File: src/rtl/multicycle_control.sv
// Multicycle MIPS-style control unit with a memory-wait watchdog.
// Strobes decode combinationally from the registered state and the current
// OP/Function/Zero inputs. Retire pulse and sticky error flags are registered.
module multicycle_control #(
  parameter int unsigned MEM_TIMEOUT = 16,
  parameter bit          TIMEOUT_EN  = 1'b1
) (
  input  logic       clk,
  input  logic       reset,
  input  logic [5:0] OP,
  input  logic [5:0] Function,
  input  logic       Zero,
  input  logic       mem_ready,
  output logic       PCWrite,
  output logic       IRWrite,
  output logic       IorD,
  output logic       MemRead,
  output logic       MemWrite,
  output logic       MemtoReg,
  output logic       RegDst,
  output logic       RegWrite,
  output logic       JalLink,
  output logic       ALUSrcA,
  output logic [1:0] ALUSrcB,
  output logic       ShamtSelector,
  output logic [1:0] PCSource,
  output logic [2:0] ALUOp,
  output logic [2:0] state,
  output logic       instr_done,
  output logic       illegal_op,
  output logic       bus_error
);

  localparam int unsigned CW = $clog2(MEM_TIMEOUT) + 1;
  localparam logic [CW-1:0] WAIT_MAX = CW'(MEM_TIMEOUT - 1);

  localparam logic [5:0] OP_RTYPE = 6'h00;
  localparam logic [5:0] OP_J     = 6'h02;
  localparam logic [5:0] OP_JAL   = 6'h03;
  localparam logic [5:0] OP_BEQ   = 6'h04;
  localparam logic [5:0] OP_BNE   = 6'h05;
  localparam logic [5:0] OP_ADDI  = 6'h08;
  localparam logic [5:0] OP_ORI   = 6'h0d;
  localparam logic [5:0] OP_LUI   = 6'h0f;
  localparam logic [5:0] OP_LW    = 6'h23;
  localparam logic [5:0] OP_SW    = 6'h2b;
  localparam logic [5:0] FN_SLL   = 6'h00;
  localparam logic [5:0] FN_SRL   = 6'h02;
  localparam logic [5:0] FN_JR    = 6'h08;

  typedef enum logic [2:0] {
    S_FETCH  = 3'd0,
    S_DECODE = 3'd1,
    S_EXEC   = 3'd2,
    S_MEM    = 3'd3,
    S_WB     = 3'd4,
    S_HALT   = 3'd7
  } state_t;

  state_t        state_q, state_d;
  logic [CW-1:0] wait_cnt;
  logic          supported;
  logic          waiting;
  logic          timeout;
  logic          retire;

  assign state     = state_q;
  assign supported = OP inside {OP_RTYPE, OP_J, OP_JAL, OP_BEQ, OP_BNE,
                                OP_ADDI, OP_ORI, OP_LUI, OP_LW, OP_SW};
  assign waiting   = ((state_q == S_FETCH) || (state_q == S_MEM)) && !mem_ready;
  assign timeout   = TIMEOUT_EN && waiting && (wait_cnt == WAIT_MAX);
  assign retire    = (state_d == S_FETCH) &&
                     (state_q inside {S_DECODE, S_EXEC, S_MEM, S_WB});

  // Next-state and strobe decode; reset forces every strobe low.
  always_comb begin
    state_d       = state_q;
    PCWrite       = 1'b0;
    IRWrite       = 1'b0;
    IorD          = 1'b0;
    MemRead       = 1'b0;
    MemWrite      = 1'b0;
    MemtoReg      = 1'b0;
    RegDst        = 1'b0;
    RegWrite      = 1'b0;
    JalLink       = 1'b0;
    ALUSrcA       = 1'b0;
    ALUSrcB       = 2'b00;
    ShamtSelector = 1'b0;
    PCSource      = 2'b00;
    ALUOp         = 3'b000;
    case (state_q)
      S_FETCH: begin
        MemRead = 1'b1;
        ALUSrcB = 2'b01;
        if (mem_ready) begin
          IRWrite = 1'b1;
          PCWrite = 1'b1;
          state_d = S_DECODE;
        end else if (timeout) begin
          state_d = S_HALT;
        end
      end
      S_DECODE: begin
        ALUSrcB = 2'b11;
        if (!supported) begin
          state_d = S_HALT;
        end else if ((OP == OP_J) || (OP == OP_JAL)) begin
          PCWrite  = 1'b1;
          PCSource = 2'b10;
          RegWrite = (OP == OP_JAL);
          JalLink  = (OP == OP_JAL);
          state_d  = S_FETCH;
        end else if ((OP == OP_RTYPE) && (Function == FN_JR)) begin
          PCWrite  = 1'b1;
          PCSource = 2'b11;
          state_d  = S_FETCH;
        end else begin
          state_d = S_EXEC;
        end
      end
      S_EXEC: begin
        ALUSrcA = 1'b1;
        case (OP)
          OP_RTYPE: begin
            ALUOp         = 3'b111;
            ShamtSelector = (Function == FN_SLL) || (Function == FN_SRL);
            state_d       = S_WB;
          end
          OP_BEQ, OP_BNE: begin
            ALUOp    = 3'b001;
            PCWrite  = (OP == OP_BEQ) ? Zero : !Zero;
            PCSource = 2'b01;
            state_d  = S_FETCH;
          end
          OP_ADDI, OP_ORI, OP_LUI: begin
            ALUSrcB = 2'b10;
            ALUOp   = (OP == OP_ADDI) ? 3'b100 : ((OP == OP_ORI) ? 3'b101 : 3'b110);
            state_d = S_WB;
          end
          OP_LW, OP_SW: begin
            ALUSrcB = 2'b10;
            ALUOp   = 3'b100;
            state_d = S_MEM;
          end
          default: state_d = S_FETCH;
        endcase
      end
      S_MEM: begin
        IorD     = 1'b1;
        MemRead  = (OP == OP_LW);
        MemWrite = (OP == OP_SW);
        if (mem_ready) begin
          state_d = (OP == OP_LW) ? S_WB : S_FETCH;
        end else if (timeout) begin
          state_d = S_HALT;
        end
      end
      S_WB: begin
        RegWrite = 1'b1;
        RegDst   = (OP == OP_RTYPE);
        MemtoReg = (OP == OP_LW);
        state_d  = S_FETCH;
      end
      S_HALT:  state_d = S_HALT;
      default: state_d = S_FETCH;
    endcase
    if (reset) begin
      PCWrite       = 1'b0;
      IRWrite       = 1'b0;
      IorD          = 1'b0;
      MemRead       = 1'b0;
      MemWrite      = 1'b0;
      MemtoReg      = 1'b0;
      RegDst        = 1'b0;
      RegWrite      = 1'b0;
      JalLink       = 1'b0;
      ALUSrcA       = 1'b0;
      ALUSrcB       = 2'b00;
      ShamtSelector = 1'b0;
      PCSource      = 2'b00;
      ALUOp         = 3'b000;
    end
  end

  // State register, saturating wait counter, retire pulse and sticky flags.
  always_ff @(posedge clk) begin
    if (reset) begin
      state_q    <= S_FETCH;
      wait_cnt   <= '0;
      instr_done <= 1'b0;
      illegal_op <= 1'b0;
      bus_error  <= 1'b0;
    end else begin
      state_q    <= state_d;
      instr_done <= retire;
      if ((state_q == S_DECODE) && !supported) illegal_op <= 1'b1;
      if (timeout) bus_error <= 1'b1;
      if ((state_d != state_q) || !waiting) begin
        wait_cnt <= '0;
      end else if (wait_cnt != '1) begin
        wait_cnt <= wait_cnt + CW'(1);
      end
    end
  end

endmodule

File: config.mk
export PLATFORM = asap7
export DESIGN_NAME = multicycle_control
export DESIGN_NICKNAME = d
export VERILOG_FILES = /design/src/rtl/multicycle_control.sv
export SDC_FILE = /design/constraint.sdc
export NUM_CORES = 1
export LEC_CHECK = 0
export BUFFER_PORTS_ARGS = -buffer_cell BUFx3_ASAP7_75t_R
export CAP_MARGIN = 5
export CORE_ASPECT_RATIO = 1.1
export CORE_MARGIN = 0.5
export CORE_UTILIZATION = 49
export CORNER = TC
export CTS_BUF_LIST = BUFx16f_ASAP7_75t_R
export DETAILED_ROUTE_END_ITERATION = 6
export PLACE_DENSITY = 0.86
export SYNTH_ARGS = -nofsm -noshare
export SYNTH_HDL_FRONTEND = slang
export SYNTH_SLANG_ARGS = --single-unit
export TNS_END_PERCENT = 30
File: constraint.sdc
# times in ps, capacitances in fF
create_clock -name clk -period 290 [get_ports clk]
set_input_delay 14.5 -clock clk [delete_from_list [all_inputs] [get_ports clk]]
set_output_delay 14.5 -clock clk [all_outputs]
set_load 1 [all_outputs]
Word level (Yosys, flattened, before mapping)
Cells that the tools add are included.
{"block": "totals", "ramBits": 0, "register_bits": 11, "memories": 0, "output_inout_bits": 24, "romBits": 0, "latch_bits": 0}
{"block": "op_classes", "n_mul": 0, "eq_ne": 19, "add_sub_neg": 1, "div_mod_pow": 0, "n_lt_le_gt_ge": 0, "bitwise_logic": 0, "n_shift": 0, "muxes": 54, "n_reduce_logical": 25}
{"operator": "two-way mux 1 bit", "count": 29}
{"operator": "== test 6 x 4 -> 1 bit (second input constant)", "count": 4}
{"operator": "two-way mux 3 bit", "count": 7}
{"operator": "two-way mux 2 bit", "count": 10}
{"operator": "== test 6 x 2 -> 1 bit (second input constant)", "count": 3}
{"operator": "case mux 3 bit (5 select lines)", "count": 1}
{"operator": "== test 6 x 3 -> 1 bit (second input constant)", "count": 2}
{"operator": "== test 6 bit (second input constant)", "count": 2}
{"operator": "zero test 6 bit", "count": 2}
{"operator": "case mux 3 bit (4 select lines)", "count": 1}
{"operator": "nonzero test 10 bit", "count": 1}
{"operator": "== test 3 x 2 -> 1 bit (second input constant)", "count": 2}
{"operator": "== test 3 bit (second input constant)", "count": 2}
{"operator": "zero test 3 bit", "count": 2}
{"operator": "case mux 2 bit (3 select lines)", "count": 1}
{"operator": "case mux 3 bit (2 select lines)", "count": 1}
{"operator": "OR reduction 2 bit", "count": 3}
{"operator": "adder 5 x 1 -> 5 bit (second input constant)", "count": 1}
{"operator": "== test 5 x 4 -> 1 bit (second input constant)", "count": 1}
{"operator": "logical AND 1 bit", "count": 5}
{"operator": "!= test 5 bit (second input constant)", "count": 1}
{"operator": "OR reduction 5 bit", "count": 1}
{"operator": "zero test 1 bit", "count": 4}
{"operator": "logical OR 1 bit", "count": 4}
{"operator": "other kinds (8)", "count": 9}

Longest topological paths before layout
Gate-level depths: netlist of run 1.
{"block": "logic_depth", "depth_word": 10, "depth_mapped": 7, "ltp_nobuf": 5}

Least setup slack after synthesis of run 1
No wires, ideal clock.
{"block": "synth_timing", "path_kind": "flip-flop to flip-flop", "from": "reg wait_cnt[0]", "to": "reg wait_cnt[4]", "setup_ps": 5.7, "t_arrival_ps": 263.9, "slack_ps": 20.4, "period_less_slack_ps": 269.6, "path_buffers": 0, "stages_incl_launch_ff": 6, "path_cell_list": "DFFHQNx1 > OR4x1 > OR5x1 > OA221x2 > OA211x2 > OA21x2"}
{"block": "synth_between", "elab_chain_cells": 8}
{"element": "start, declared", "line_no": "61", "text": "logic [CW-1:0] wait_cnt;"}
{"element": "start signal, assigned", "line_no": "202", "text": "wait_cnt <= wait_cnt + CW'(1);"}
{"element": "== test 5 x 4 -> 1 bit", "line_no": "71", "text": "assign timeout = TIMEOUT_EN && waiting && (wait_cnt == WAIT_MAX);"}
{"element": "logical AND 1 bit", "line_no": "71"}
{"element": "two-way mux 3 bit", "line_no": "100, 155"}
{"element": "two-way mux 3 bit, on equally long branches", "line_no": "153, 96"}
{"element": "case mux 3 bit (5 select lines)", "line_no": "92", "text": "case (state_q)"}
{"element": "!= test 3 bit", "line_no": "199", "text": "if ((state_d != state_q) || !waiting) begin"}
{"element": "logical OR 1 bit", "line_no": "199"}
{"element": "OR reduction 2 bit (no line)"}
Several ways; a longest one is shown, not always the timed one.
A chain may end at the register's enable or synchronous reset.

Worst setup path after layout of run 1
{"block": "layout_timing", "from": "reg state_q[2], in the netlist state[2]", "to": "out ALUOp[0]"}
{"block": "layout_between", "elab_chain_cells": 3}
{"element": "start, declared", "line_no": "60", "text": "state_t state_q, state_d;"}
{"element": "start signal, assigned", "line_no": "195", "text": "state_q <= state_d;"}
{"element": "== test 3 x 2 -> 1 bit", "line_no": "92"}
{"element": "two-way mux 3 bit", "line_no": "92"}
{"element": "two-way mux 3 bit", "line_no": "168", "text": "if (reset) begin"}
{"element": "end, declared", "line_no": "27", "text": "output logic [2:0] ALUOp,"}
No other way between the ends.

==> results.yml, run 1 <==
cts:
  cts_tree: "built"
  ctsHoldBuffers: 0
  root_buffer: "BUFx16f"
  clock-sinks: 11
  cts_buffers: 3
  clock_latency_ps: 35
  cts_max_level: 1
  clock_tree.buffer_depth: 2
  clkTransAtPathRegs_ps: 8
worst_setup_path:
  r2r_setup_slack_ps: 18
  cp_max_fo: 8
  crit_path_start_kind: "flop"
  arrival_ps: 270
  crit_start: "state[2]$_SDFF_PP0_"
  rr_worst_depth: 6
  endpoint: "ALUOp[0]"
  cp_data_required_time_ps: 276
  criticalPathCategory: "reg -> out"
  worstReg2RegEnd: "wait_cnt[4]$_SDFFE_PP0P_"
  rr_startpoint: "state[0]$_SDFF_PP0_"
  cp-end-kind: "output pin"
timing:
  fmax_mhz: 3519
  slew_viol_final: 0
  rsz0062_at_grt: "no"
  whs_ps: 7.124
  setup_viol_count_final: 0
  finalCriticalPeriod_ps: 284.1
  finalSetupTns_ps: 0
  fin_crit_sh_pct: 97.98
  worst_pin_slew_ps: 65.88
  max_slew_margin_pct: 79.41
  finClkSkew_ps: 1.014
  setup_slack_ps: 5.858
  finalHoldViolCount: 0
drt:
  drtPass1Iterations: 2
  m4_length_um: 26
  drtAntennaViolNets: 0
  route.vias.total: 1466
  drc: 0
  dr_wl_m3_um: 193
  drt_iter0_markers: 20
  wl_um: 366
  wl_per_cell_um: 1.649
  wl_m2_um: 121
  avgViaCountPerCell: 6.604
power_and_ir_drop:
  ir_worst_vdd_mv: 8.974
  p_leak_nw: 21.75
  power_per_cell_area_nw_per_um2: 9934
yosys:
  synth_seq_cells: 11
  synth_area_sq_um: 15.73
  ys_types: 34
  ys_warn_count: 1
  synth_cells: 139
  seq_area_frac_synth_pct: 20.39
  avgSynthCellArea_sq_um: 0.1132
  synth.net_count: 155
layout:
  drive_above_1_share_pct: 50.56
  num_antenna_cells: 0
  nets: 197
  instances_no_fill: 222
  fill_cells: 158
  final_core_util_pct: 69.41
  multi_input_area_sq_um: 10.61
  final-seq-area_sq_um: 3.222
  area_growth_pct: 33.73
status:
  status: "finished clean"
placed_design:
  dp_slack_ps: 22.65
  place.gp.congestion: 0.5253
  dp_cells: 217
  portBuffers: 39
  dpl.hpwl_um: 299.4
floorplanning:
  die-area_sq_um: 44.44
  die_x_um: 6.402
  core_area_sq_um: 30.31
  start_util_pct: 51.90
  dieHeight_um: 6.942
  rows: 21
  ios: 40
global_routing:
  track_usage_pct: 10.57
  grt_pass1_wl_um: 615
  grt.overflow.total: 0
  grt_max_degree: 12
  grt_pass1_vias: 1420
flow_run:
  cap_violations: 0
worst_hold_path:
  min_path_type: "in -> reg"
==> where the power goes <==
part | switching (mW) | total (mW) | internal, mW
clock | 0.0211 | 0.0930 | 0.0720
sequential | 0.00318 | 0.0539 | 0.0507
combinational | 0.0292 | 0.0621 | 0.0328
total | 0.0535 | 0.209 | 0.156
==> placed cells by master (no fill, tap or decap), drive strengths merged <==
cell and count:
AND2 7, OR5 4, AO221 1, INV 21, OA221 1, XOR2 1
OA31 1, NOR2 13, AOI221 1, OR4 3, NOR3 2, OA21 6
BUF 49, OR2 8, AO21 5, XNOR2 3, OA211 7, OAI21 2
AND5 1, DFFHQN 11, AO211 1, AND4 9, AND3 10, AOI21 5
OR3 5, NAND2 3
==> sequential cells by signal, summed over array words and instances, names as in the netlist <==
name / flops
bus_error: 1
instr_done: 1
wait_cnt: 5
state: 3
illegal_op: 1
==> critical path, stage by stage, from the launching register on <==
cell	delay (ps)
DFFHQNx2	73
AND4x2	51
AND4x1	40
OR2x2	25
OA211x2	26
BUFx3	17
==> routing by layer <==
metal / global-route usage, % / vias up / part of all wire (%)
M7: 0 / - / 0
M6: 0 / 0 / 0
M5: 5.354 / 0 / 6.8
M4: 2.437 / 29 / 7.1
M3: 22.39 / 81 / 53
M2: 21.26 / 788 / 33
M1: - / 568 / -
==> repair_timing <==
item                                   CTS  global route
setup endpoints to repair                2             1
setup buffers                            1             0
pin swaps                                0             0
resized for setup                        1             1
endpoints found under the hold margin    0             0
==> per-stage QoR <==
| stage | power (mW) | cell area, sq um |
|---|---|---|
| after CTS | 0.2090 | 21.02 |
| after floorplan | 0.1001 | 15.73 |
| after detailed placement | 0.1155 | 19.92 |
| after global placement | 0.1148 | 19.92 |
| after global routing | 0.2139 | 21.04 |
| final | 0.2090 | 21.04 |
==> logic make-up (layout without fill, tap and decap cells) <==
family | count (synthesis) | after routing | share of synthesized area, %
simple gates | 65 | 65 | 39.57
buf+inv | 29 | 70 | 12.23
compound gates | 30 | 30 | 23.63
xor+xnor | 4 | 4 | 4.171
flops | 11 | 11 | 20.39
==> area by class of cell <==
| cell class | instances | share of cell area, % |
|---|---|---|
| well taps | 42 | 5.821 |
| multi-input cells | 99 | 50.45 |
| inverters | 20 | 4.505 |
| clock buffers | 3 | 4.574 |
| clock inverters | 1 | 0.2079 |
| repair buffers | 46 | 19.13 |
| flip-flops and latches | 11 | 15.32 |
==> how the worst min path moves through the flow <==
| stage | startpoint | endpoint | slack, ps | depth (start not counted) |
|---|---|---|---|---|
| floorplan | mem_ready | bus_error$_SDFFE_PP0P_ | 37 | 2 |
| global placement | reset | state[2]$_SDFF_PP0_ | 43 | 2 |
| detailed placement | reset | bus_error$_SDFFE_PP0P_ | 44 | 2 |
| CTS | reset | state[2]$_SDFF_PP0_ | 7 | 2 |
| global route | reset | bus_error$_SDFFE_PP0P_ | 8 | 2 |
| finish | reset | state[2]$_SDFF_PP0_ | 7 | 2 |
==> Yosys cell counts <==
cell      number  share of area, %
AND2x2         7               3.9
AND3x1        10               5.6
AND4x1         9               5.8
AND5x1         1              0.74
AO211x2        1               1.5
AO21x1         5               2.8
AO221x1        1              0.93
AOI21x1        5               3.7
AOI221x1       1               1.3
BUFx2          3               1.4
BUFx3          1              0.56
BUFx4f         2               1.5
BUFx6f         3               2.8
DFFHQNx1      11                20
INVx1         17               4.7
INVx2          1              0.37
INVx3          2              0.93
NAND2x1        3               1.7
NOR2x1        13               7.2
NOR3x1         2               2.0
OA211x2        7               5.2
OA21x2         6               3.9
OA221x2        1               1.5
OA31x2         1               1.4
OAI21x1        2               1.5
OR2x2          7               3.9
OR2x4          1              0.74
OR3x1          5               2.8
OR4x1          2               1.3
OR4x2          1              0.74
OR5x1          2               1.5
OR5x2          2               1.7
XNOR2x2        3               3.1
XOR2x1         1               1.1
(Power assumes the default switching activity.)
==> run 2, diff against run 1 <==
--- a/config.mk
+++ b/config.mk
@@ -14,6 +14,7 @@
 export CTS_BUF_LIST = BUFx16f_ASAP7_75t_R
 export DETAILED_ROUTE_END_ITERATION = 6
 export PLACE_DENSITY = 0.86
+export RECOVER_POWER = 25
 export SYNTH_ARGS = -nofsm -noshare
 export SYNTH_HDL_FRONTEND = slang
 export SYNTH_SLANG_ARGS = --single-unit
==> run 2 against run 1 <==
Sequential power is essentially flat. Total power shrank 0.47%. Clock skew is essentially flat. Fmax shrank 0.24%. Core utilization shrank 0.29 points. Register-to-register slack lost 5 ps. Worst setup slack lost 0.69 ps. Critical path depth is the same.
==> results.yml, run 2 (synthesized netlist as in run 1, its figures left out) <==
worst_setup_path:
  criticalPathCategory: "reg -> out"
  critPathTopFamily: "simple AND/OR/NAND/NOR gates"
  arrival_ps: 270
  path_cells: "AND4x2 > AND4x1 > OR2x2 > OA211x2 > BUFx3"
  crit_path_start_kind: "flop"
  r2r_setup_slack_ps: 13
  cp_data_required_time_ps: 276
  rr_startpoint: "state[0]$_SDFF_PP0_"
  cp_max_fo: 8
  cp-end-kind: "output pin"
  rr_worst_depth: 6
  critPathBufInv: 1
  critical_path.max_stage_delay_ps: 73
  worstReg2RegEnd: "wait_cnt[4]$_SDFFE_PP0P_"
  slowest_stage: "DFFHQNx2"
drt:
  avgViaCountPerCell: 6.523
  drtPass1Iterations: 2
  wl_um: 366
  drtAntennaViolNets: 0
  drt_iter0_markers: 18
  route.vias.total: 1448
  drc: 0
  wl_per_cell_um: 1.649
worst_hold_path:
  holdPathEnd: "state[2]$_SDFF_PP0_"
  min_path_type: "in -> reg"
  min_path_cells: 2
  min_from: "reset"
status:
  status: "finished clean"
global_routing:
  track_usage_pct: 10.57
  grt_max_degree: 12
  grt.overflow.total: 0
  grt_pass1_vias: 1420
  grt_pass1_wl_um: 615
layout:
  final_cell_mix: "BUFx3 (41), INVx1 (19), NOR2x1 (13)"
  nets: 197
  final_core_util_pct: 69.12
  final_common_cell: "BUFx3"
  largest_reg_flops: 5
  final_area_sq_um: 20.95
  largest-register: "wait_cnt"
  num_antenna_cells: 0
  drive_above_1_share_pct: 50.00
  fill_cells: 163
  area_growth_pct: 33.18
flow_run:
  cap_violations: 0
timing:
  finClkSkew_ps: 1.023
  slew_viol_final: 0
  fin_crit_sh_pct: 98.22
  setup_viol_count_final: 0
  finalHoldViolCount: 0
  finalCriticalPeriod_ps: 284.8
  whs_ps: 7.229
  worst_pin_slew_ps: 66.12
  max_slew_margin_pct: 79.34
  fmax_mhz: 3511
  finalSetupTns_ps: 0
  rsz0062_at_grt: "no"
power_and_ir_drop:
  ir_worst_vdd_mv: 8.933
  power_per_cell_area_nw_per_um2: 9929
  total_power_uw: 208.0
  p_leak_nw: 21.46
placed_design:
  dpl-instance-area_sq_um: 19.92
  portBuffers: 39
  dpl.hpwl_um: 299.4
  place.gp.congestion: 0.5253
cts:
  cts_tree: "built"
  clock_tree.buffer_depth: 2
  cts_buffers: 3
  ctsHoldBuffers: 0
  clock_latency_ps: 35
  root_buffer: "BUFx16f"
  cts_max_level: 1
  clkTransAtPathRegs_ps: 8
  clock-sinks: 11
floorplanning:
  die-area_sq_um: 44.44
  rows: 21
  die_x_um: 6.402
  start_util_pct: 51.90
  ios: 40
  core_area_sq_um: 30.31
  dieHeight_um: 6.942
==> run 2: worst max-delay path by stage <==
stage                                   startpoint                  endpoint  slack (ps)  cells after the start
after detailed placement       state[0]$_SDFF_PP0_  wait_cnt[4]$_SDFFE_PP0P_          23                      6
after global placement         state[0]$_SDFF_PP0_  wait_cnt[4]$_SDFFE_PP0P_          25                      6
after floorplan           wait_cnt[0]$_SDFFE_PP0P_  wait_cnt[4]$_SDFFE_PP0P_          20                      5
after global routing           state[2]$_SDFF_PP0_                  ALUOp[0]         0.4                      5
final                          state[2]$_SDFF_PP0_                  ALUOp[0]           5                      5
after CTS                      state[2]$_SDFF_PP0_                  ALUOp[0]           3                      5
==> run 2: timing repair <==
| item | 4_1_cts | 5_1_grt |
|---|---|---|
| setup buffers | 1 | 0 |
| gates resized for setup | 1 | 1 |
| gates cloned | 0 | 0 |
| endpoints found under the setup margin | 2 | 1 |
==> run 2: power by group <==
| part | switching (mW) | total [mW] | internal, mW |
|---|---|---|---|
| Combinational | 0.0291 | 0.0612 | 0.0320 |
| Sequential | 0.00306 | 0.0538 | 0.0507 |
| Clock | 0.0211 | 0.0931 | 0.0720 |
==> run 2: stage by stage <==
stage	setup slack (ps)	instances
floorplan	20.44	139
global placement	25.16	217
detailed placement	22.65	217
CTS	2.918	222
global route	0.3626	222
finish	5.168	222
==> run 2: worst reg2reg max path, stage by stage, from the launching register on <==
cell      delay, ps
DFFHQNx1         69
BUFx2            38
INVx3            11
OR5x2            54
OA221x2          40
OA211x2          36
OA21x2           24
==> run 2: layout make-up <==
cell class,instances,area [sq um],area share (%)
Multi-Input combinational cell,99,10.61,50.66
Timing Repair Buffer,46,3.951,18.86
Sequential cell,11,3.222,15.38
Tap cell,42,1.225,5.846
Clock buffer,3,0.9623,4.593
Inverter,20,0.9331,4.454
Clock inverter,1,0.04374,0.2088
==> run 2: layer usage <==
metal	vias to the layer above	routed length [um]	global-route usage [%]
M5	0	25	5.354
M3	89	192	22.39
M4	29	26	2.437
M1	568	-	-
M7	-	0	0
M2	762	120	21.26
M6	0	0	0
==> run 3, diff against run 2 <==
--- a/config.mk
+++ b/config.mk
@@ -11,7 +11,7 @@
 export CORE_MARGIN = 0.5
 export CORE_UTILIZATION = 49
 export CORNER = TC
-export CTS_BUF_LIST = BUFx16f_ASAP7_75t_R
+export CTS_BUF_LIST = BUFx4_ASAP7_75t_R BUFx8_ASAP7_75t_R BUFx16f_ASAP7_75t_R
 export DETAILED_ROUTE_END_ITERATION = 6
 export PLACE_DENSITY = 0.86
 export RECOVER_POWER = 25
==> run 3 against run 2 <==
The run now ends with negative setup slack unresolved. Clock power shrank 57%. Hold slack worse by 2.1 ps. Global-route usage fell by 0.16 points. Register-to-register slack got worse by 7 ps.
==> results.yml, run 3 (synthesized netlist as in run 1, its figures left out) <==
global_routing:
  grt_pass1_wl_um: 605
  grt_pass1_vias: 1412
  track_usage_pct: 10.40
  grt_max_degree: 12
  grt.overflow.total: 0
layout:
  final_cell_mix: "BUFx3 (46), INVx1 (17), NOR2x1 (13)"
  drive_above_1_share_pct: 52.69
  area_growth_pct: 34.01
  largest_reg_flops: 5
  final_common_cell: "BUFx3"
  num_antenna_cells: 0
  final_area_sq_um: 21.08
  instances_no_fill: 228
  largest-register: "wait_cnt"
  fill_cells: 159
  nets: 203
worst_setup_path:
  slowest_stage: "DFFHQNx1"
  r2r_setup_slack_ps: 6
  worstReg2RegEnd: "wait_cnt[4]$_SDFFE_PP0P_"
  arrival_ps: 277
  rr_worst_depth: 7
  critical_path.max_stage_delay_ps: 60
  criticalPathCategory: "reg -> out"
  cp_data_required_time_ps: 276
  cp-end-kind: "output pin"
  path_cells: "INVx2 > AND4x2 > AND4x1 > OR2x2 > OA211x2 > BUFx3"
  crit_path_start_kind: "flop"
  rr_startpoint: "state[1]$_SDFF_PP0_"
  cp_max_fo: 5
placed_design:
  place.gp.congestion: 0.5253
  dpl-instance-area_sq_um: 19.92
  dp_slack_ps: 22.65
  dp_cells: 217
  dpl.hpwl_um: 299.4
  portBuffers: 39
floorplanning:
  dieHeight_um: 6.942
  die-area_sq_um: 44.44
  start_util_pct: 51.90
  ios: 40
  rows: 21
  die_x_um: 6.402
  core_area_sq_um: 30.31
timing:
  finalHoldViolCount: 0
  fmax_mhz: 3433
  finalCriticalPeriod_ps: 291.3
  setup_slack_ps: -1.313
  setup_viol_count_final: 1
  rsz0062_at_grt: "yes"
  max_slew_margin_pct: 79.49
  fin_crit_sh_pct: 100.5
  worst_pin_slew_ps: 65.62
  whs_ps: 5.104
  finClkSkew_ps: 1.735
  slew_viol_final: 0
worst_hold_path:
  min_path_cells: 3
  min_from: "reset"
  min_path_type: "in -> reg"
  holdPathEnd: "state[2]$_SDFF_PP0_"
drt:
  drtAntennaViolNets: 0
  route.vias.total: 1482
  drc: 0
  avgViaCountPerCell: 6.500
  drtPass1Iterations: 2
  wl_um: 368
  wl_per_cell_um: 1.614
  drt_iter0_markers: 20
cts:
  root_buffer: "BUFx4"
  cts_tree: "built"
  clock_latency_ps: 48
  clock_tree.buffer_depth: 2
  cts_buffers: 3
  cts_max_level: 1
  clock-sinks: 11
  clkTransAtPathRegs_ps: 16
status:
  violations: "negative setup slack"
  status: "finished, violations left"
flow_run:
  cap_violations: 0
power_and_ir_drop:
  total_power_uw: 159.4
  power_per_cell_area_nw_per_um2: 7559
  p_leak_nw: 21.86
  ir_worst_vdd_mv: 5.653
==> run 3: worst max path at each step <==
stage / from / endpoint / slack [ps] / cells past startpoint
2_1_floorplan: wait_cnt[0]$_SDFFE_PP0P_ / wait_cnt[4]$_SDFFE_PP0P_ / 20 / 5
3_3_place_gp: state[0]$_SDFF_PP0_ / wait_cnt[4]$_SDFFE_PP0P_ / 25 / 6
3_5_place_dp: state[0]$_SDFF_PP0_ / wait_cnt[4]$_SDFFE_PP0P_ / 23 / 6
4_1_cts: state[1]$_SDFF_PP0_ / ALUOp[0] / 0.8 / 6
5_1_grt: state[1]$_SDFF_PP0_ / ALUOp[0] / -8 / 6
6_report: state[1]$_SDFF_PP0_ / ALUOp[0] / -1 / 6
==> run 3: repair_timing <==
| item | in CTS | in global routing |
|---|---|---|
| pin swaps | 0 | 6 |
| gates resized for setup | 2 | 2 |
| setup buffers | 4 | 2 |
| hold buffers | 1 | 0 |
| hold endpoints to repair | 5 | 0 |
| setup endpoints to repair | 3 | 5 |
==> run 3: critical path, delay by kind of cell, from the launching register on <==
kind            cells  cell delay [ps]
flops               1               60
simple gates        3              107
buf+inv             2               33
compound gates      1               26
==> run 3: report_power, final <==
part	leakage [nW]	internal, mW	switching [mW]	total, mW
clock	0.477	0.0246	0.0156	0.0402
sequential	2.49	0.0500	0.00227	0.0523
combinational	18.9	0.0357	0.0311	0.0668
total	21.9	0.110	0.0490	0.159
==> run 3: per-layer routing <==
metal	part of all wire [%]	up-vias	global-route usage [%]	routed length [um]
M1	-	581	-	-
M4	7.9	29	2.437	29
M3	53	104	22.61	195
M7	0	-	0	0
M5	6.5	0	5.067	24
M2	32	768	20.38	119
M6	0	0	0	0
==> run 3: layout make-up <==
class | instances | area [sq um] | share of cell area, %
multi-input cells | 99 | 10.70 | 50.76
repair buffers | 52 | 4.578 | 21.72
inverters | 20 | 0.9477 | 4.495
well taps | 42 | 1.225 | 5.809
clock buffers | 4 | 0.4082 | 1.936
flip-flops and latches | 11 | 3.222 | 15.28
==> run 3: metrics by stage <==
stage          utilization [%]  TNS, ps
2_1_floorplan                -        0
3_3_place_gp             65.70        0
3_5_place_dp             65.70        0
4_1_cts                  68.74        0
5_1_grt                  69.55   -16.87
6_report                 69.55   -1.313
